This run uses the ASAP7 PDK with modified .lib files. The gates' delay, capacitance and power values were changed, so the results differ from those of the original ASAP7. The other PDK files (.lef, .gds, wire RC) are unchanged.

### config.mk
export PLATFORM = asap7
export DESIGN_NAME = fetch_unit
export DESIGN_NICKNAME = d
export VERILOG_FILES = /design/src/rtl/fetch_pkg.sv /design/src/rtl/fetch_queue.sv /design/src/rtl/fetch_unit.sv
export SDC_FILE = /design/constraint.sdc
export NUM_CORES = 1
export LEC_CHECK = 0
export ABC_AREA = 0
export BUFFER_PORTS_ARGS = -buffer_cell BUFx2_ASAP7_75t_R
export CORE_ASPECT_RATIO = 0.8
export CORE_MARGIN = 1.5
export CORE_UTILIZATION = 65
export CORNER = TC
export CTS_BUF_LIST = BUFx8_ASAP7_75t_R
export DETAILED_ROUTE_END_ITERATION = 10
export PLACE_DENSITY = 0.91
export SLEW_MARGIN = 15
export SYNTH_ARGS = -nofsm -noshare
export SYNTH_HDL_FRONTEND = slang
export SYNTH_SLANG_ARGS = --single-unit
export TC_NLDM_LIB_FILES = /design/modified/asap7sc7p5t_AO_RVT_TT_nldm_211120.lib /design/modified/asap7sc7p5t_INVBUF_RVT_TT_nldm_220122.lib /design/modified/asap7sc7p5t_OA_RVT_TT_nldm_211120.lib /design/modified/asap7sc7p5t_SIMPLE_RVT_TT_nldm_211120.lib /design/modified/asap7sc7p5t_SEQ_RVT_TT_nldm_220123.lib
### constraint.sdc
# times in ps, capacitances in fF
create_clock -name clock -period 3620 [get_ports clock]
set_input_delay 724 -clock clock [delete_from_list [all_inputs] [get_ports clock]]
set_output_delay 724 -clock clock [all_outputs]
set_load 10 [all_outputs]
### src/rtl/fetch_pkg.sv
// Shared types and constants for the instruction-fetch stage.
package fetch_pkg;

   localparam int          INSTR_W = 32;
   localparam logic [31:0] PC_INC  = 32'd4;

   typedef struct packed {
      logic [31:0]        pc;
      logic [INSTR_W-1:0] data;
      logic               filled;
   } fetch_entry_t;

   // Ceiling log2 for sizing queue pointers; DEPTH is a power of 2.
   function automatic int depth_log2(input int depth);
      depth_log2 = 0;
      for (int i = 0; i < 31; i++) begin
         if ((1 << i) < depth) depth_log2 = i + 1;
      end
   endfunction

endpackage

### src/rtl/fetch_queue.sv
// In-order fetch buffer: entries are allocated at request time, filled by
// memory responses in request order, and popped by decode.
module fetch_queue
   import fetch_pkg::*;
#(
   parameter  int DEPTH = 4,
   localparam int AW    = depth_log2(DEPTH),
   localparam int CW    = AW + 1
) (
   input  logic               clock,
   input  logic               reset,
   input  logic               flush,
   input  logic               alloc,
   input  logic [31:0]        alloc_pc,
   input  logic               fill,
   input  logic [INSTR_W-1:0] fill_data,
   input  logic               pop,
   output logic               head_valid,
   output logic [31:0]        head_pc,
   output logic [INSTR_W-1:0] head_data,
   output logic [CW-1:0]      alloc_count,
   output logic [CW-1:0]      unfilled_count
);

   fetch_entry_t  entries [DEPTH];
   logic [AW-1:0] alloc_ptr;
   logic [AW-1:0] fill_ptr;
   logic [AW-1:0] pop_ptr;
   logic          do_alloc;
   logic          do_fill;
   logic          do_pop;

   assign head_valid = (alloc_count != '0) && entries[pop_ptr].filled;
   assign head_pc    = entries[pop_ptr].pc;
   assign head_data  = entries[pop_ptr].data;

   // Guards keep a misbehaving neighbour from corrupting pointers.
   assign do_alloc = alloc && (alloc_count != CW'(DEPTH));
   assign do_fill  = fill && (unfilled_count != '0);
   assign do_pop   = pop && head_valid;

   always_ff @(posedge clock or posedge reset) begin
      if (reset) begin
         for (int i = 0; i < DEPTH; i++) entries[i] <= '0;
         alloc_ptr      <= '0;
         fill_ptr       <= '0;
         pop_ptr        <= '0;
         alloc_count    <= '0;
         unfilled_count <= '0;
      end else if (flush) begin
         for (int i = 0; i < DEPTH; i++) entries[i].filled <= 1'b0;
         alloc_ptr      <= '0;
         fill_ptr       <= '0;
         pop_ptr        <= '0;
         alloc_count    <= '0;
         unfilled_count <= '0;
      end else begin
         if (do_alloc) begin
            entries[alloc_ptr].pc     <= alloc_pc;
            entries[alloc_ptr].data   <= '0;
            entries[alloc_ptr].filled <= 1'b0;
            alloc_ptr                 <= alloc_ptr + AW'(1);
         end
         if (do_fill) begin
            entries[fill_ptr].data   <= fill_data;
            entries[fill_ptr].filled <= 1'b1;
            fill_ptr                 <= fill_ptr + AW'(1);
         end
         if (do_pop) pop_ptr <= pop_ptr + AW'(1);
         alloc_count    <= alloc_count + CW'(do_alloc) - CW'(do_pop);
         unfilled_count <= unfilled_count + CW'(do_alloc) - CW'(do_fill);
      end
   end

endmodule

### src/rtl/fetch_unit.sv
// Instruction-fetch stage: owns the PC, issues sequential fetches, buffers
// returned words for decode, and squashes in-flight work on a taken branch.
module fetch_unit
   import fetch_pkg::*;
#(
   parameter logic [31:0] RESET_PC = 32'h0000_0000,
   parameter int          DEPTH    = 4
) (
   input  logic               clock,
   input  logic               reset,
   input  logic               redirect,
   input  logic [31:0]        redirect_pc,
   output logic               imem_req_valid,
   output logic [31:0]        imem_req_addr,
   input  logic               imem_req_ready,
   input  logic               imem_resp_valid,
   input  logic [INSTR_W-1:0] imem_resp_data,
   output logic               inst_valid,
   output logic [INSTR_W-1:0] inst_data,
   output logic [31:0]        inst_pc,
   input  logic               inst_ready
);

   localparam int CW = depth_log2(DEPTH) + 1;

   logic [31:0]   pc;
   logic [CW-1:0] squash;
   logic [CW-1:0] alloc_count;
   logic [CW-1:0] unfilled_count;
   logic [CW:0]   in_flight;
   logic          accept;
   logic          resp_squash;
   logic          resp_fill;

   // Squashed responses still occupy memory slots, so they count against DEPTH.
   assign in_flight      = {1'b0, alloc_count} + {1'b0, squash};
   assign imem_req_valid = !reset && !redirect && (in_flight < (CW + 1)'(DEPTH));
   assign imem_req_addr  = pc;
   assign accept         = imem_req_valid && imem_req_ready;

   assign resp_squash = imem_resp_valid && (squash != '0);
   assign resp_fill   = imem_resp_valid && (squash == '0) && (unfilled_count != '0);

   always_ff @(posedge clock or posedge reset) begin
      if (reset) begin
         pc     <= RESET_PC;
         squash <= '0;
      end else if (redirect) begin
         pc     <= {redirect_pc[31:2], 2'b00};
         squash <= squash + unfilled_count - CW'(resp_squash || resp_fill);
      end else begin
         if (accept) pc <= pc + PC_INC;
         if (resp_squash) squash <= squash - CW'(1);
      end
   end

   fetch_queue #(
      .DEPTH (DEPTH)
   ) u_queue (
      .clock          (clock),
      .reset          (reset),
      .flush          (redirect),
      .alloc          (accept),
      .alloc_pc       (pc),
      .fill           (resp_fill),
      .fill_data      (imem_resp_data),
      .pop            (inst_ready),
      .head_valid     (inst_valid),
      .head_pc        (inst_pc),
      .head_data      (inst_data),
      .alloc_count    (alloc_count),
      .unfilled_count (unfilled_count)
   );

endmodule

### asap7_excerpts/config.mk
# Some lines of asap7/config.mk
# The design's config.mk overrides what is set with ?=.
export DONT_USE_CELLS          = *x1p*_ASAP7* *xp*_ASAP7*
export DONT_USE_CELLS          += SDF* ICG*
export IO_PLACER_H             ?= M4
export IO_PLACER_V             ?= M5
export PLACE_DENSITY ?= 0.60
export MIN_ROUTING_LAYER       ?= M2
export MIN_CLK_ROUTING_LAYER   ?= M4
export MAX_ROUTING_LAYER       ?= M7
### asap7_excerpts/tech.lef
# Some lines of asap7/lef/asap7_tech_1x_201209.lef
LAYER M2
  TYPE ROUTING ;
  DIRECTION HORIZONTAL ;
  WIDTH 0.018 ;
  PITCH 0.045 0.036 ;
END M2
LAYER M3
  TYPE ROUTING ;
  DIRECTION VERTICAL ;
  PITCH 0.036 ;
  WIDTH 0.018 ;
END M3
LAYER M4
  TYPE ROUTING ;
  DIRECTION HORIZONTAL ;
  PITCH 0.048 ;
  WIDTH 0.024 ;
END M4
LAYER M5
  TYPE ROUTING ;
  DIRECTION VERTICAL ;
  PITCH 0.048 ;
  WIDTH 0.024 ;
END M5
LAYER M6
  TYPE ROUTING ;
  DIRECTION HORIZONTAL ;
  PITCH 0.064 ;
  WIDTH 0.032 ;
END M6
LAYER M7
  TYPE ROUTING ;
  DIRECTION VERTICAL ;
  PITCH 0.064 ;
  WIDTH 0.032 ;
  TYPE ROUTING ;
  DIRECTION VERTICAL ;
END M7
# Some lines of asap7/lef/asap7sc7p5t_28_R_1x_220121a.lef
SITE asap7sc7p5t
  CLASS CORE ;
  SIZE 0.054 BY 0.270 ;
END asap7sc7p5t
### asap7_excerpts/setRC.tcl
# Some lines of asap7/setRC.tcl
# kohm/um and fF/um, for estimates until the routed wires are extracted.
set_layer_rc -layer M2 -resistance 4.62311E-02 -capacitance 1.84542E-01
set_layer_rc -layer M3 -resistance 3.63251E-02 -capacitance 1.53955E-01
set_layer_rc -layer M4 -resistance 2.03083E-02 -capacitance 1.89434E-01
set_layer_rc -layer M5 -resistance 1.93005E-02 -capacitance 1.71593E-01
set_layer_rc -layer M6 -resistance 1.18619E-02 -capacitance 1.76146E-01
set_layer_rc -layer M7 -resistance 1.25311E-02 -capacitance 1.47030E-01
set_wire_rc -signal -resistance 3.23151E-02 -capacitance 1.73323E-01
set_wire_rc -clock -resistance 5.13971E-02 -capacitance 1.44549E-01
### asap7_excerpts/modified/cells.lib
/* modified .lib: these are not the original PDK's values */
/* An excerpt, not the whole library; the values are the modified ones that the flow read. Cells:
   for some kinds of gate, the type with the most instances after synthesis. It also covers part of
   the worst setup path after synthesis. Some of that path's arcs have their delay table, with only
   the index points near the path's slews and loads. Further tables are examples, with their first
   few index points only. All files have the units and conditions of the first. Everything else is
   left out. */
/* /design/modified/asap7sc7p5t_AO_RVT_TT_nldm_211120.lib (modified) */
library (asap7sc7p5t_AO_RVT_TT_nldm_211120) {
  delay_model : table_lookup;
  capacitive_load_unit (1,ff);
  leakage_power_unit : "1pW";
  time_unit : "1ps";
  voltage_unit : "1V";
  input_threshold_pct_fall : 50;
  input_threshold_pct_rise : 50;
  nom_voltage : 0.7;
  output_threshold_pct_fall : 50;
  output_threshold_pct_rise : 50;
  slew_lower_threshold_pct_fall : 10;
  slew_lower_threshold_pct_rise : 10;
  slew_upper_threshold_pct_fall : 90;
  slew_upper_threshold_pct_rise : 90;
  lu_table_template (delay_template_7x7_x1) {
    variable_1 : input_net_transition;
    variable_2 : total_output_net_capacitance;
  }
  cell (AO21x1_ASAP7_75t_R) {
    area : 0.08748;
    leakage_power () {
      value : 115.266;
    }
    pin (Y) {
      direction : output;
      function : "(A1 * A2) + (B)";
      timing () {
        related_pin : "A1";
        timing_sense : positive_unate;
        timing_type : combinational;
        cell_rise (delay_template_7x7_x1) {
          index_1 ("5, 10");
          index_2 ("0.72, 1.44, 2.88");
          values ( \
            "28.945, 34.6262, 44.9494", \
            "30.8683, 36.5467, 46.8605" \
          );
        }
      }
    }
    pin (A1) {
      direction : input;
      capacitance : 0.472621;
    }
    pin (A2) {
      direction : input;
      capacitance : 0.484517;
    }
    pin (B) {
      direction : input;
      capacitance : 0.485126;
    }
  }
}
/* /design/modified/asap7sc7p5t_INVBUF_RVT_TT_nldm_220122.lib (modified) */
library (asap7sc7p5t_INVBUF_RVT_TT_nldm_211120) {
  lu_table_template (delay_template_7x7_x1) {
    variable_1 : input_net_transition;
    variable_2 : total_output_net_capacitance;
  }
  cell (BUFx2_ASAP7_75t_R) {
    area : 0.0729;
    leakage_power () {
      value : 106.412;
    }
    pin (Y) {
      direction : output;
      function : "A";
      timing () {
        related_pin : "A";
        timing_sense : positive_unate;
        timing_type : combinational;
        cell_fall (delay_template_7x7_x1) {
          index_1 ("5, 10");
          index_2 ("2.88, 5.76, 11.52");
          values ( \
            "22.3784, 27.8517, 37.917", \
            "24.1537, 29.6276, 39.6935" \
          );
        }
      }
    }
    pin (A) {
      direction : input;
      capacitance : 0.427423;
    }
  }
  cell (INVx1_ASAP7_75t_R) {
    area : 0.04374;
    leakage_power () {
      value : 28.6489;
    }
    pin (Y) {
      direction : output;
      function : "!A";
      timing () {
        related_pin : "A";
        timing_sense : negative_unate;
        timing_type : combinational;
        cell_rise (delay_template_7x7_x1) {
          index_1 ("5, 10");
          index_2 ("0.72, 1.44");
          values ( \
            "8.01229, 11.4158", \
            "10.0913, 13.4744" \
          );
        }
      }
    }
    pin (A) {
      direction : input;
      capacitance : 0.725316;
    }
  }
}
/* /design/modified/asap7sc7p5t_OA_RVT_TT_nldm_211120.lib (modified) */
library (asap7sc7p5t_OA_RVT_TT_nldm_211120) {
  lu_table_template (delay_template_7x7_x1) {
    variable_1 : input_net_transition;
    variable_2 : total_output_net_capacitance;
  }
  power_lut_template (power_template_7x7_x1) {
    variable_1 : input_transition_time;
    variable_2 : total_output_net_capacitance;
  }
  cell (OA21x2_ASAP7_75t_R) {
    area : 0.10206;
    leakage_power () {
      value : 122.697;
    }
    pin (Y) {
      direction : output;
      function : "(A1 * B) + (A2 * B)";
      timing () {
        related_pin : "A1";
        timing_sense : positive_unate;
        timing_type : combinational;
        cell_rise (delay_template_7x7_x1) {
          index_1 ("5, 10");
          index_2 ("1.44, 2.88");
          values ( \
            "20.8246, 24.4656", \
            "22.3261, 25.9646" \
          );
        }
      }
      internal_power () {
        related_pin : "B";
        when : "(!A1 * A2)";
        rise_power (power_template_7x7_x1) {
          index_1 ("5, 10");
          index_2 ("1.44, 2.88");
          values ( \
            "0.250583, 0.262692", \
            "0.245241, 0.256985" \
          );
        }
      }
    }
    pin (A1) {
      direction : input;
      capacitance : 0.576871;
    }
    pin (A2) {
      direction : input;
      capacitance : 0.608287;
    }
    pin (B) {
      direction : input;
      capacitance : 0.59556;
    }
  }
}
/* /design/modified/asap7sc7p5t_SIMPLE_RVT_TT_nldm_211120.lib (modified) */
library (asap7sc7p5t_SIMPLE_RVT_TT_nldm_211120) {
  lu_table_template (delay_template_7x7_x1) {
    variable_1 : input_net_transition;
    variable_2 : total_output_net_capacitance;
  }
  power_lut_template (power_template_7x7_x1) {
    variable_1 : input_transition_time;
    variable_2 : total_output_net_capacitance;
  }
  cell (AND2x2_ASAP7_75t_R) {
    area : 0.08748;
    leakage_power () {
      value : 86.8759;
    }
    pin (Y) {
      direction : output;
      function : "(A * B)";
      timing () {
        related_pin : "A";
        timing_sense : positive_unate;
        timing_type : combinational;
        cell_rise (delay_template_7x7_x1) {
          index_1 ("5, 10");
          index_2 ("1.44, 2.88, 5.76");
          values ( \
            "25.1156, 29.7469, 37.7934", \
            "26.6812, 31.2986, 39.376" \
          );
        }
      }
    }
    pin (A) {
      direction : input;
      capacitance : 0.546158;
    }
    pin (B) {
      direction : input;
      capacitance : 0.594744;
    }
  }
  cell (FAx1_ASAP7_75t_R) {
    area : 0.20412;
    leakage_power () {
      value : 118.826;
    }
    pin (CON) {
      direction : output;
      function : "(!A * !B) + (!A * !CI) + (!B * !CI)";
      timing () {
        related_pin : "A";
        timing_sense : negative_unate;
        timing_type : combinational;
        cell_rise (delay_template_7x7_x1) {
          index_1 ("5, 10, 20");
          index_2 ("0.72, 1.44, 2.88");
          values ( \
            "19.4293, 25.1288, 36.4655", \
            "21.0477, 26.8016, 38.1244", \
            "23.9436, 29.6903, 41.0582" \
          );
        }
      }
    }
    pin (SN) {
      direction : output;
      function : "(A * B * !CI) + (A * !B * CI) + (!A * B * CI) + (!A * !B * !CI)";
    }
    pin (A) {
      direction : input;
      capacitance : 1.90004;
    }
    pin (B) {
      direction : input;
      capacitance : 2.07658;
    }
    pin (CI) {
      direction : input;
      capacitance : 1.55424;
    }
  }
  cell (NAND2x1_ASAP7_75t_R) {
    area : 0.08748;
    leakage_power () {
      value : 68.4266;
    }
    pin (Y) {
      direction : output;
      function : "(!A) + (!B)";
      timing () {
        related_pin : "A";
        timing_sense : negative_unate;
        timing_type : combinational;
        cell_rise (delay_template_7x7_x1) {
          index_1 ("5, 10, 20");
          index_2 ("0.72, 1.44");
          values ( \
            "11.2073, 14.4086", \
            "13.0599, 16.3663", \
            "17.0108, 20.2549" \
          );
        }
      }
      internal_power () {
        related_pin : "B";
        rise_power (power_template_7x7_x1) {
          index_1 ("5, 10, 20");
          index_2 ("0.72, 1.44");
          values ( \
            "0.230735, 0.239914", \
            "0.221658, 0.228849", \
            "0.212678, 0.21815" \
          );
        }
      }
    }
    pin (A) {
      direction : input;
      capacitance : 1.00008;
    }
    pin (B) {
      direction : input;
      capacitance : 1.00023;
    }
  }
  cell (NOR2x1_ASAP7_75t_R) {
    area : 0.08748;
    leakage_power () {
      value : 80.4215;
    }
    pin (Y) {
      direction : output;
      function : "(!A * !B)";
      timing () {
        related_pin : "A";
        timing_sense : negative_unate;
        timing_type : combinational;
        cell_rise (delay_template_7x7_x1) {
          index_1 ("20, 40, 80");
          index_2 ("5.76, 11.52, 23.04");
          values ( \
            "56.5958, 94.3191, 169.562", \
            "65.6957, 103.508, 178.577", \
            "81.2403, 121.512, 196.542" \
          );
        }
      }
    }
    pin (A) {
      direction : input;
      capacitance : 1.11151;
    }
    pin (B) {
      direction : input;
      capacitance : 1.12907;
    }
  }
  cell (OR2x2_ASAP7_75t_R) {
    area : 0.08748;
    leakage_power () {
      value : 142.677;
    }
    pin (Y) {
      direction : output;
      function : "(A) + (B)";
      timing () {
        related_pin : "A";
        timing_sense : positive_unate;
        timing_type : combinational;
        cell_fall (delay_template_7x7_x1) {
          index_1 ("20, 40, 80");
          index_2 ("1.44, 2.88");
          values ( \
            "33.2687, 37.4479", \
            "38.9386, 43.1531", \
            "47.2477, 51.7113" \
          );
        }
      }
    }
    pin (A) {
      direction : input;
      capacitance : 0.420575;
    }
    pin (B) {
      direction : input;
      capacitance : 0.432234;
    }
  }
  cell (OR3x1_ASAP7_75t_R) {
    area : 0.08748;
    pin (Y) {
      direction : output;
      function : "(A) + (B) + (C)";
      timing () {
        related_pin : "A";
        timing_sense : positive_unate;
        timing_type : combinational;
        cell_fall (delay_template_7x7_x1) {
          index_1 ("10, 20");
          index_2 ("0.72, 1.44, 2.88, 5.76");
          values ( \
            "32.6784, 37.0652, 44.2888, 56.8569", \
            "36.1802, 40.5563, 47.7712, 60.3483" \
          );
        }
      }
    }
    pin (A) {
      direction : input;
      capacitance : 0.490952;
    }
    pin (B) {
      direction : input;
      capacitance : 0.459041;
    }
    pin (C) {
      direction : input;
      capacitance : 0.459279;
    }
  }
  cell (TIEHIx1_ASAP7_75t_R) {
    area : 0.04374;
    leakage_power () {
      value : 0.754076;
    }
    pin (H) {
      direction : output;
      function : "1";
    }
  }
  cell (XNOR2x2_ASAP7_75t_R) {
    area : 0.16038;
    leakage_power () {
      value : 141.922;
    }
    pin (Y) {
      direction : output;
      function : "(A * B) + (!A * !B)";
      timing () {
        related_pin : "A";
        timing_sense : positive_unate;
        timing_type : combinational;
        when : "B";
        cell_rise (delay_template_7x7_x1) {
          index_1 ("5, 10, 20");
          index_2 ("1.44, 2.88, 5.76");
          values ( \
            "35.7506, 41.784, 52.1453", \
            "37.6355, 43.6682, 54.0315", \
            "41.3058, 47.3184, 57.6432" \
          );
        }
      }
    }
    pin (A) {
      direction : input;
      capacitance : 0.807304;
    }
    pin (B) {
      direction : input;
      capacitance : 0.780489;
    }
  }
}
/* /design/modified/asap7sc7p5t_SEQ_RVT_TT_nldm_220123.lib (modified) */
library (asap7sc7p5t_SEQ_RVT_TT_nldm_220123) {
  lu_table_template (delay_template_7x7) {
    variable_1 : input_net_transition;
    variable_2 : total_output_net_capacitance;
  }
  power_lut_template (passive_power_template_7x1) {
    variable_1 : input_transition_time;
  }
  cell (DFFASRHQNx1_ASAP7_75t_R) {
    area : 0.37908;
    leakage_power () {
      value : 164.476;
    }
    pin (QN) {
      direction : output;
      function : "IQN";
      timing () {
        related_pin : "CLK";
        timing_sense : non_unate;
        timing_type : rising_edge;
        cell_rise (delay_template_7x7) {
          index_1 ("5, 10, 20");
          index_2 ("0.72, 1.44");
          values ( \
            "86.6733, 95.4387", \
            "89.5881, 98.3506", \
            "95.2587, 104.05" \
          );
        }
      }
    }
    pin (CLK) {
      direction : input;
      capacitance : 0.476786;
      internal_power () {
        when : "(!D * !RESETN * !SETN * !QN)";
        rise_power (passive_power_template_7x1) {
          index_1 ("5, 10");
          values ( \
            "0.461934, 0.456907" \
          );
        }
      }
    }
    pin (D) {
      direction : input;
      capacitance : 0.578529;
    }
    pin (RESETN) {
      direction : input;
      capacitance : 0.761984;
    }
    pin (SETN) {
      direction : input;
      capacitance : 1.11183;
    }
    ff (IQN,IQNN) {
      clear : "!SETN";
      clocked_on : "CLK";
      next_state : "!D";
      preset : "!RESETN";
    }
  }
}
# results with the modified .lib
After elaboration in Yosys (flattened, before gate mapping)
Index checks and enable logic that the tools add are counted.
{"block": "totals", "reg_bits": 307, "word_cells": 102, "ram_bits": 0, "mem_bits_ro": 0, "output_inout_bits": 98, "latch_bits": 0, "memories": 0}
{"block": "classes", "multipliers": 0, "reduce_logical": 24, "eq_ne": 1, "div": 0, "shifts": 0, "muxes": 37, "bitwise": 3, "n_lt_le_gt_ge": 6, "n_addsub": 12}
{"operator": "$bwmux W260", "count": 5}
{"operator": "$mux W260", "count": 3}
{"operator": "$demux W65 S2", "count": 5}
{"operator": "$mux W65", "count": 3}
{"operator": "$bmux W65 S2", "count": 1}
{"operator": "$mux W33", "count": 2}
{"operator": "$mux W32", "count": 2}
{"operator": "$add A32 B3 Y32 const B", "count": 1}
{"operator": "$logic_and A1 B1 Y1", "count": 12}
{"operator": "$mux W2", "count": 6}
{"operator": "$mux W3", "count": 4}
{"operator": "$reduce_bool A2 Y1", "count": 5}
{"operator": "$ge A3 B3 Y1 const B", "count": 3}
{"operator": "$not A2 Y3", "count": 3}
{"operator": "$reduce_bool A3 Y1", "count": 3}
{"operator": "$sub A3 B1 Y3", "count": 3}
{"operator": "$add A2 B1 Y2 const B", "count": 3}
{"operator": "$add A3 B1 Y3", "count": 2}
{"operator": "$lt A3 B1 Y1 const B", "count": 2}
{"operator": "$mux W1", "count": 6}
{"operator": "$add A3 B3 Y4", "count": 1}
{"operator": "$lt A4 B3 Y1 const B", "count": 1}
{"operator": "$add A3 B3 Y3", "count": 1}
{"operator": "$logic_not A3 Y1", "count": 1}
{"operator": "other kinds (4)", "count": 5}

Depth between registers and ports, before layout
{"block": "logic_depth", "depth_word": 14, "depth_mapped": 11}

Hierarchy
From an unflattened synthesis, not the netlist that was laid out.
{"block": "unflattened", "hier_cells": 1597, "area_unflattened_um2": 235.132}
{"mod": "fetch_queue", "cells_per_inst": 1333, "area_each_um2": 201.802, "n_inst": 1, "seq_area_each_um2": 103.110}
{"mod": "fetch_unit", "cells_per_inst": 264, "area_each_um2": 33.330, "n_inst": 1, "seq_area_each_um2": 12.510}

Worst setup path after synthesis
OpenSTA, ideal clock, no wires.
{"block": "synth_timing", "kind": "input -> output", "startpoint": "input redirect", "endpoint": "output imem_req_valid", "n_path_buf": 1, "slack_ps": 1983.3, "arrival_ps": 912.7, "stages": 4, "t_required_ps": 2896.0, "path_cell_list": "BUFx2 OR2x2 OR3x1 NOR2x1"}
{"block": "synth_between", "elab_chain_cells": 3}
{"item": "start: declaration", "line_no": "fetch_unit.sv:11", "text": "input logic redirect,"}
{"item": "$logic_not A1 Y1", "line_no": "fetch_unit.sv:37", "text": "assign imem_req_valid = !reset && !redirect && (in_flight < (CW + 1)'(DEPTH));"}
{"item": "$logic_and A1 B1 Y1 (2 in a row)", "line_no": "fetch_unit.sv:37"}
{"item": "end: declaration", "line_no": "fetch_unit.sv:13", "text": "output logic imem_req_valid,"}
No other way between the ends.

Final worst setup path
Same ends and word-level chain as after synthesis.

Use of the excerpt's cells after synthesis
{"cell": "DFFASRHQNx1", "count": 297, "total_area_um2": 112.587}
{"cell": "NAND2x1", "count": 228, "total_area_um2": 19.945}
{"cell": "OA21x2", "count": 136, "total_area_um2": 13.880}
{"cell": "BUFx2", "count": 130, "total_area_um2": 9.477}
{"cell": "INVx1", "count": 116, "total_area_um2": 5.074}
{"cell": "AO21x1", "count": 93, "total_area_um2": 8.136}
{"cell": "OR2x2", "count": 71, "total_area_um2": 6.211}
{"cell": "OR3x1", "count": 29, "total_area_um2": 2.537}
{"cell": "NOR2x1", "count": 22, "total_area_um2": 1.925}
{"cell": "XNOR2x2", "count": 18, "total_area_um2": 2.887}
{"cell": "AND2x2", "count": 17, "total_area_um2": 1.487}
{"cell": "FAx1", "count": 3, "total_area_um2": 0.612}
{"cell": "TIEHIx1", "count": 1, "total_area_um2": 0.044}
{"cell": "other types (18)", "count": 332, "total_area_um2": 42.326}
{"cell": "total", "count": 1493, "total_area_um2": 227.127}

Worst setup path after synthesis, arc by arc
OpenSTA, ideal clock, no wires.
{"block": "synth_launch", "kind": "input -> output", "input_arrival_ps": 724.0}
{"cell": "BUFx2", "pins": "A -> Y", "edges": "fall -> fall", "in_slew_ps": 0.0, "fanout": 9, "load_fF": 5.01, "cell_delay_ps": 24.6, "t_out_ps": 748.6}
{"cell": "OR2x2", "pins": "A -> Y", "edges": "fall -> fall", "in_slew_ps": 22.0, "fanout": 2, "load_fF": 0.88, "cell_delay_ps": 32.2, "t_out_ps": 780.9}
{"cell": "OR3x1", "pins": "A -> Y", "edges": "fall -> fall", "in_slew_ps": 11.5, "fanout": 2, "load_fF": 2.53, "cell_delay_ps": 43.1, "t_out_ps": 823.9}
{"cell": "NOR2x1", "pins": "A -> Y", "edges": "fall -> rise", "in_slew_ps": 29.6, "fanout": 1, "load_fF": 10.00, "cell_delay_ps": 88.8, "t_out_ps": 912.7}
{"block": "synth_capture", "arrival_ps": 912.7, "t_required_ps": 2896.0, "slack_ps": 1983.3}

# results with the modified .lib
==> impl_metrics.toml <==
[final_layout]
final_cells = 2030
final_layout_size_suffix_gt1_frac = 0.297
fill_cells = 1571
syn_to_final_growth_pct = 13.8
n_antenna_cell = 0
finalNetCount = 1955

[setup_path]
path_class = "input pin to output pin"
cp_slowest_cell = "BUFx2"
cp-end-kind = "output pin"
critical_path.top_delay_family = "buffers and inverters"
startpoint_type = "input pin"
crit_cells = 5
rrSetupSlack_ps = 2930
crit_required_ps = 2896
r2r-start = "u_queue.pop_ptr[1]$_DFFE_PP0P_"
crit_arrival_ps = 979
cp_common_cell = "BUFx2"
worstRegToRegCells = 10
cp_num_buf_inv = 2
r2r_end = "u_queue.alloc_count[2]$_DFF_PP0_"
slowest_delay_ps = 83
cp_cell_sequence = "BUFx2 > OR2x2 > OR3x1 > NOR2x1 > BUFx2"
cp_max_fo = 45

[floorplanning]
die_h_um = 19.7
core_area_um2 = 343
die_x_um = 23.9
rows = 61
start_util = 0.662
die_area_um2 = 471
ios = 168

[cts]
cts_made_buffers = 41
postCtsSetupBuffers = 0
clkTransAtPathRegs_ps = 14
post_cts_resized = 0
root_buffer = "BUFx8"
hold_buffers = 0
h-tree-depth = 2
cts_buffer_depth = 3
clock-sinks = 297
cts_tree = "built"
clk_latency_ps = 84

[timing]
slew_headroom = 0.142
fmax_mhz = 587
max_slew.worst_pin.slew_ps = 275
rsz0062_at_grt = "no"
fin_skew_ps = 6.42
tns_ps = 0
finalCriticalPeriod_ps = 1703
hold_viol_final = 0
drv_slew = 0
fin_crit_sh = 0.471
setup_violations = 0

[place]
dp_cells = 1961
post-dp-hpwl_mm = 3.10
gp_congestion = 0.563
numPortBuffers = 161

[yosys]
synth-seq-area-share = 0.496
synth_async_sr_flop_share = 1.00
ys_seq_elements = 297
syn-cell-area_um2 = 227
synth_warnings = 1
synth-main-ff-cell = "DFFASRHQNx1"
netlist_instances = 1493
synth_cell_types = 31
syn_avg_cell_area_um2 = 0.152

[pwr]
pwr_density_cell_mw_per_mm2 = 1810
peakVddDrop_uv = 861
total_power_w = 0.000468
power_leakage_nw = 141

[routing]
drc = 0
viasPerCell = 7.85
drt_first_pass_iters = 4
wl_per_cell_um = 2.44
m4RoutedLength_um = 833
m2_length_mm = 1.51
ant_nets = 0
drt_iter0_drc = 516
drt-total-wl_mm = 4.96
num_vias = 15900
wl_m3_mm = 2.48

[min_path]
holdPathStages = 1
holdCritStartpoint = "u_queue.entries[143]$_DFFE_PP0N_"
min_to = "u_queue.entries[143]$_DFFE_PP0N_"
worstHoldPathType = "flop to flop"

[global_routing]
grt_max_degree = 121
grt_first_pass_wirelength_mm = 7.79
grt_usage = 0.126
grt_overflow = 0
grt_pass1_vias = 14500

[status]
outcome = "finished, final reports clean"

[run]
maxCapViolCount = 0
[synthesized netlist by cell type (6+ instances only)]
cell	number	area, um^2
DFFASRHQNx1	297	113
NAND2x1	228	19.9
OA21x2	136	13.9
BUFx2	130	9.48
OAI22x1	129	18.8
INVx1	116	5.07
AO21x1	93	8.14
OR2x2	71	6.21
OA211x2	70	8.16
OAI21x1	70	8.16
OR3x1	29	2.54
NOR2x1	22	1.92
XNOR2x2	18	2.89
AND2x2	17	1.49
AND3x1	15	1.31
AO221x1	9	1.31
AO32x1	7	0.816
BUFx3	7	0.612
OR4x1	6	0.612
[routing by layer]
metal	vias up	track usage	part of all wire
M1	5559	-	-
M2	8767	0.307	0.31
M3	1450	0.256	0.50
M4	161	0.0335	0.17
M5	0	0.0224	0.027
M6	0	0	0
M7	-	0	0
[logic make-up after synthesis]
logic type	count (synthesis)	share of synthesized area
XOR/XNOR	19	0.0134
AO/OA/AOI/OAI	520	0.265
adder cells (fa/ha/maj)	3	0.00270
buffers and inverters	253	0.0668
AND/OR/NAND/NOR	399	0.156
other	2	0.000385
flip-flops	297	0.496
[registers in the layout (all words and copies together) (netlist names)]
register / flops
imem_req_addr: 30
squash: 3
u_queue.alloc_count: 3
u_queue.alloc_ptr: 2
u_queue.entries: 252
u_queue.fill_ptr: 2
u_queue.pop_ptr: 2
u_queue.unfilled_count: 3
[per-stage QoR]
stage / utilization / setup WS (ps) / hold slack, ps / area [um^2]
global route: 0.753 / 1911 / 91.4 / 258
CTS: 0.753 / 1918 / 89.3 / 258
detailed placement: 0.722 / 1919 / 89.5 / 248
global placement: 0.722 / 1917 / 88.5 / 248
floorplan: - / 1945 / 86.6 / 240
finish: 0.753 / 1917 / 89.5 / 258
[cell type report]
class | count | area, um^2 | share of cell area
Sequential cell | 297 | 113 | 0.436
Multi-Input combinational cell | 941 | 99.3 | 0.384
Timing Repair Buffer | 184 | 13.9 | 0.0539
Tie cell | 301 | 13.2 | 0.0510
Clock buffer | 58 | 10.1 | 0.0393
Inverter | 116 | 5.16 | 0.0200
Tap cell | 122 | 3.56 | 0.0138
Clock inverter | 11 | 0.510 | 0.00197
[how the worst max path moves through the flow]
stage	startpoint	end	slack, ps
floorplan	reset	imem_req_addr[10]$_DFFE_PP0P_	1945
global placement	redirect	imem_req_valid	1917
detailed placement	redirect	imem_req_valid	1919
CTS	redirect	imem_req_valid	1918
global route	redirect	imem_req_valid	1911
finish	redirect	imem_req_valid	1917
[report_power, final]
part / switching, W / internal [W]
clock network: 0.0000346 / 0.0000665
registers: 0.0000207 / 0.000211
logic: 0.0000703 / 0.0000650
total: 0.000126 / 0.000343
[placed cells by master (no fill, tap or decap), drive strengths merged]
| cell type | n |
|---|---|
| AND2 | 17 |
| AND3 | 15 |
| AND4 | 4 |
| AND5 | 1 |
| AO21 | 93 |
| AO22 | 2 |
| AO221 | 9 |
| AO222 | 2 |
| AO32 | 7 |
| AOI211 | 2 |
| BUF | 242 |
| DFFASRHQN | 297 |
| FA | 3 |
| INV | 127 |
| NAND2 | 228 |
| NAND3 | 1 |
| NOR2 | 22 |
| NOR3 | 2 |
| OA21 | 136 |
| OA211 | 70 |
| OAI21 | 70 |
| OAI22 | 129 |
| OR2 | 71 |
| OR3 | 29 |
| OR4 | 6 |
| OR5 | 3 |
| TIEHI | 297 |
| TIELO | 4 |
| XNOR2 | 18 |
| XOR2 | 1 |
Note: power is estimated with default switching activity, not from simulation.
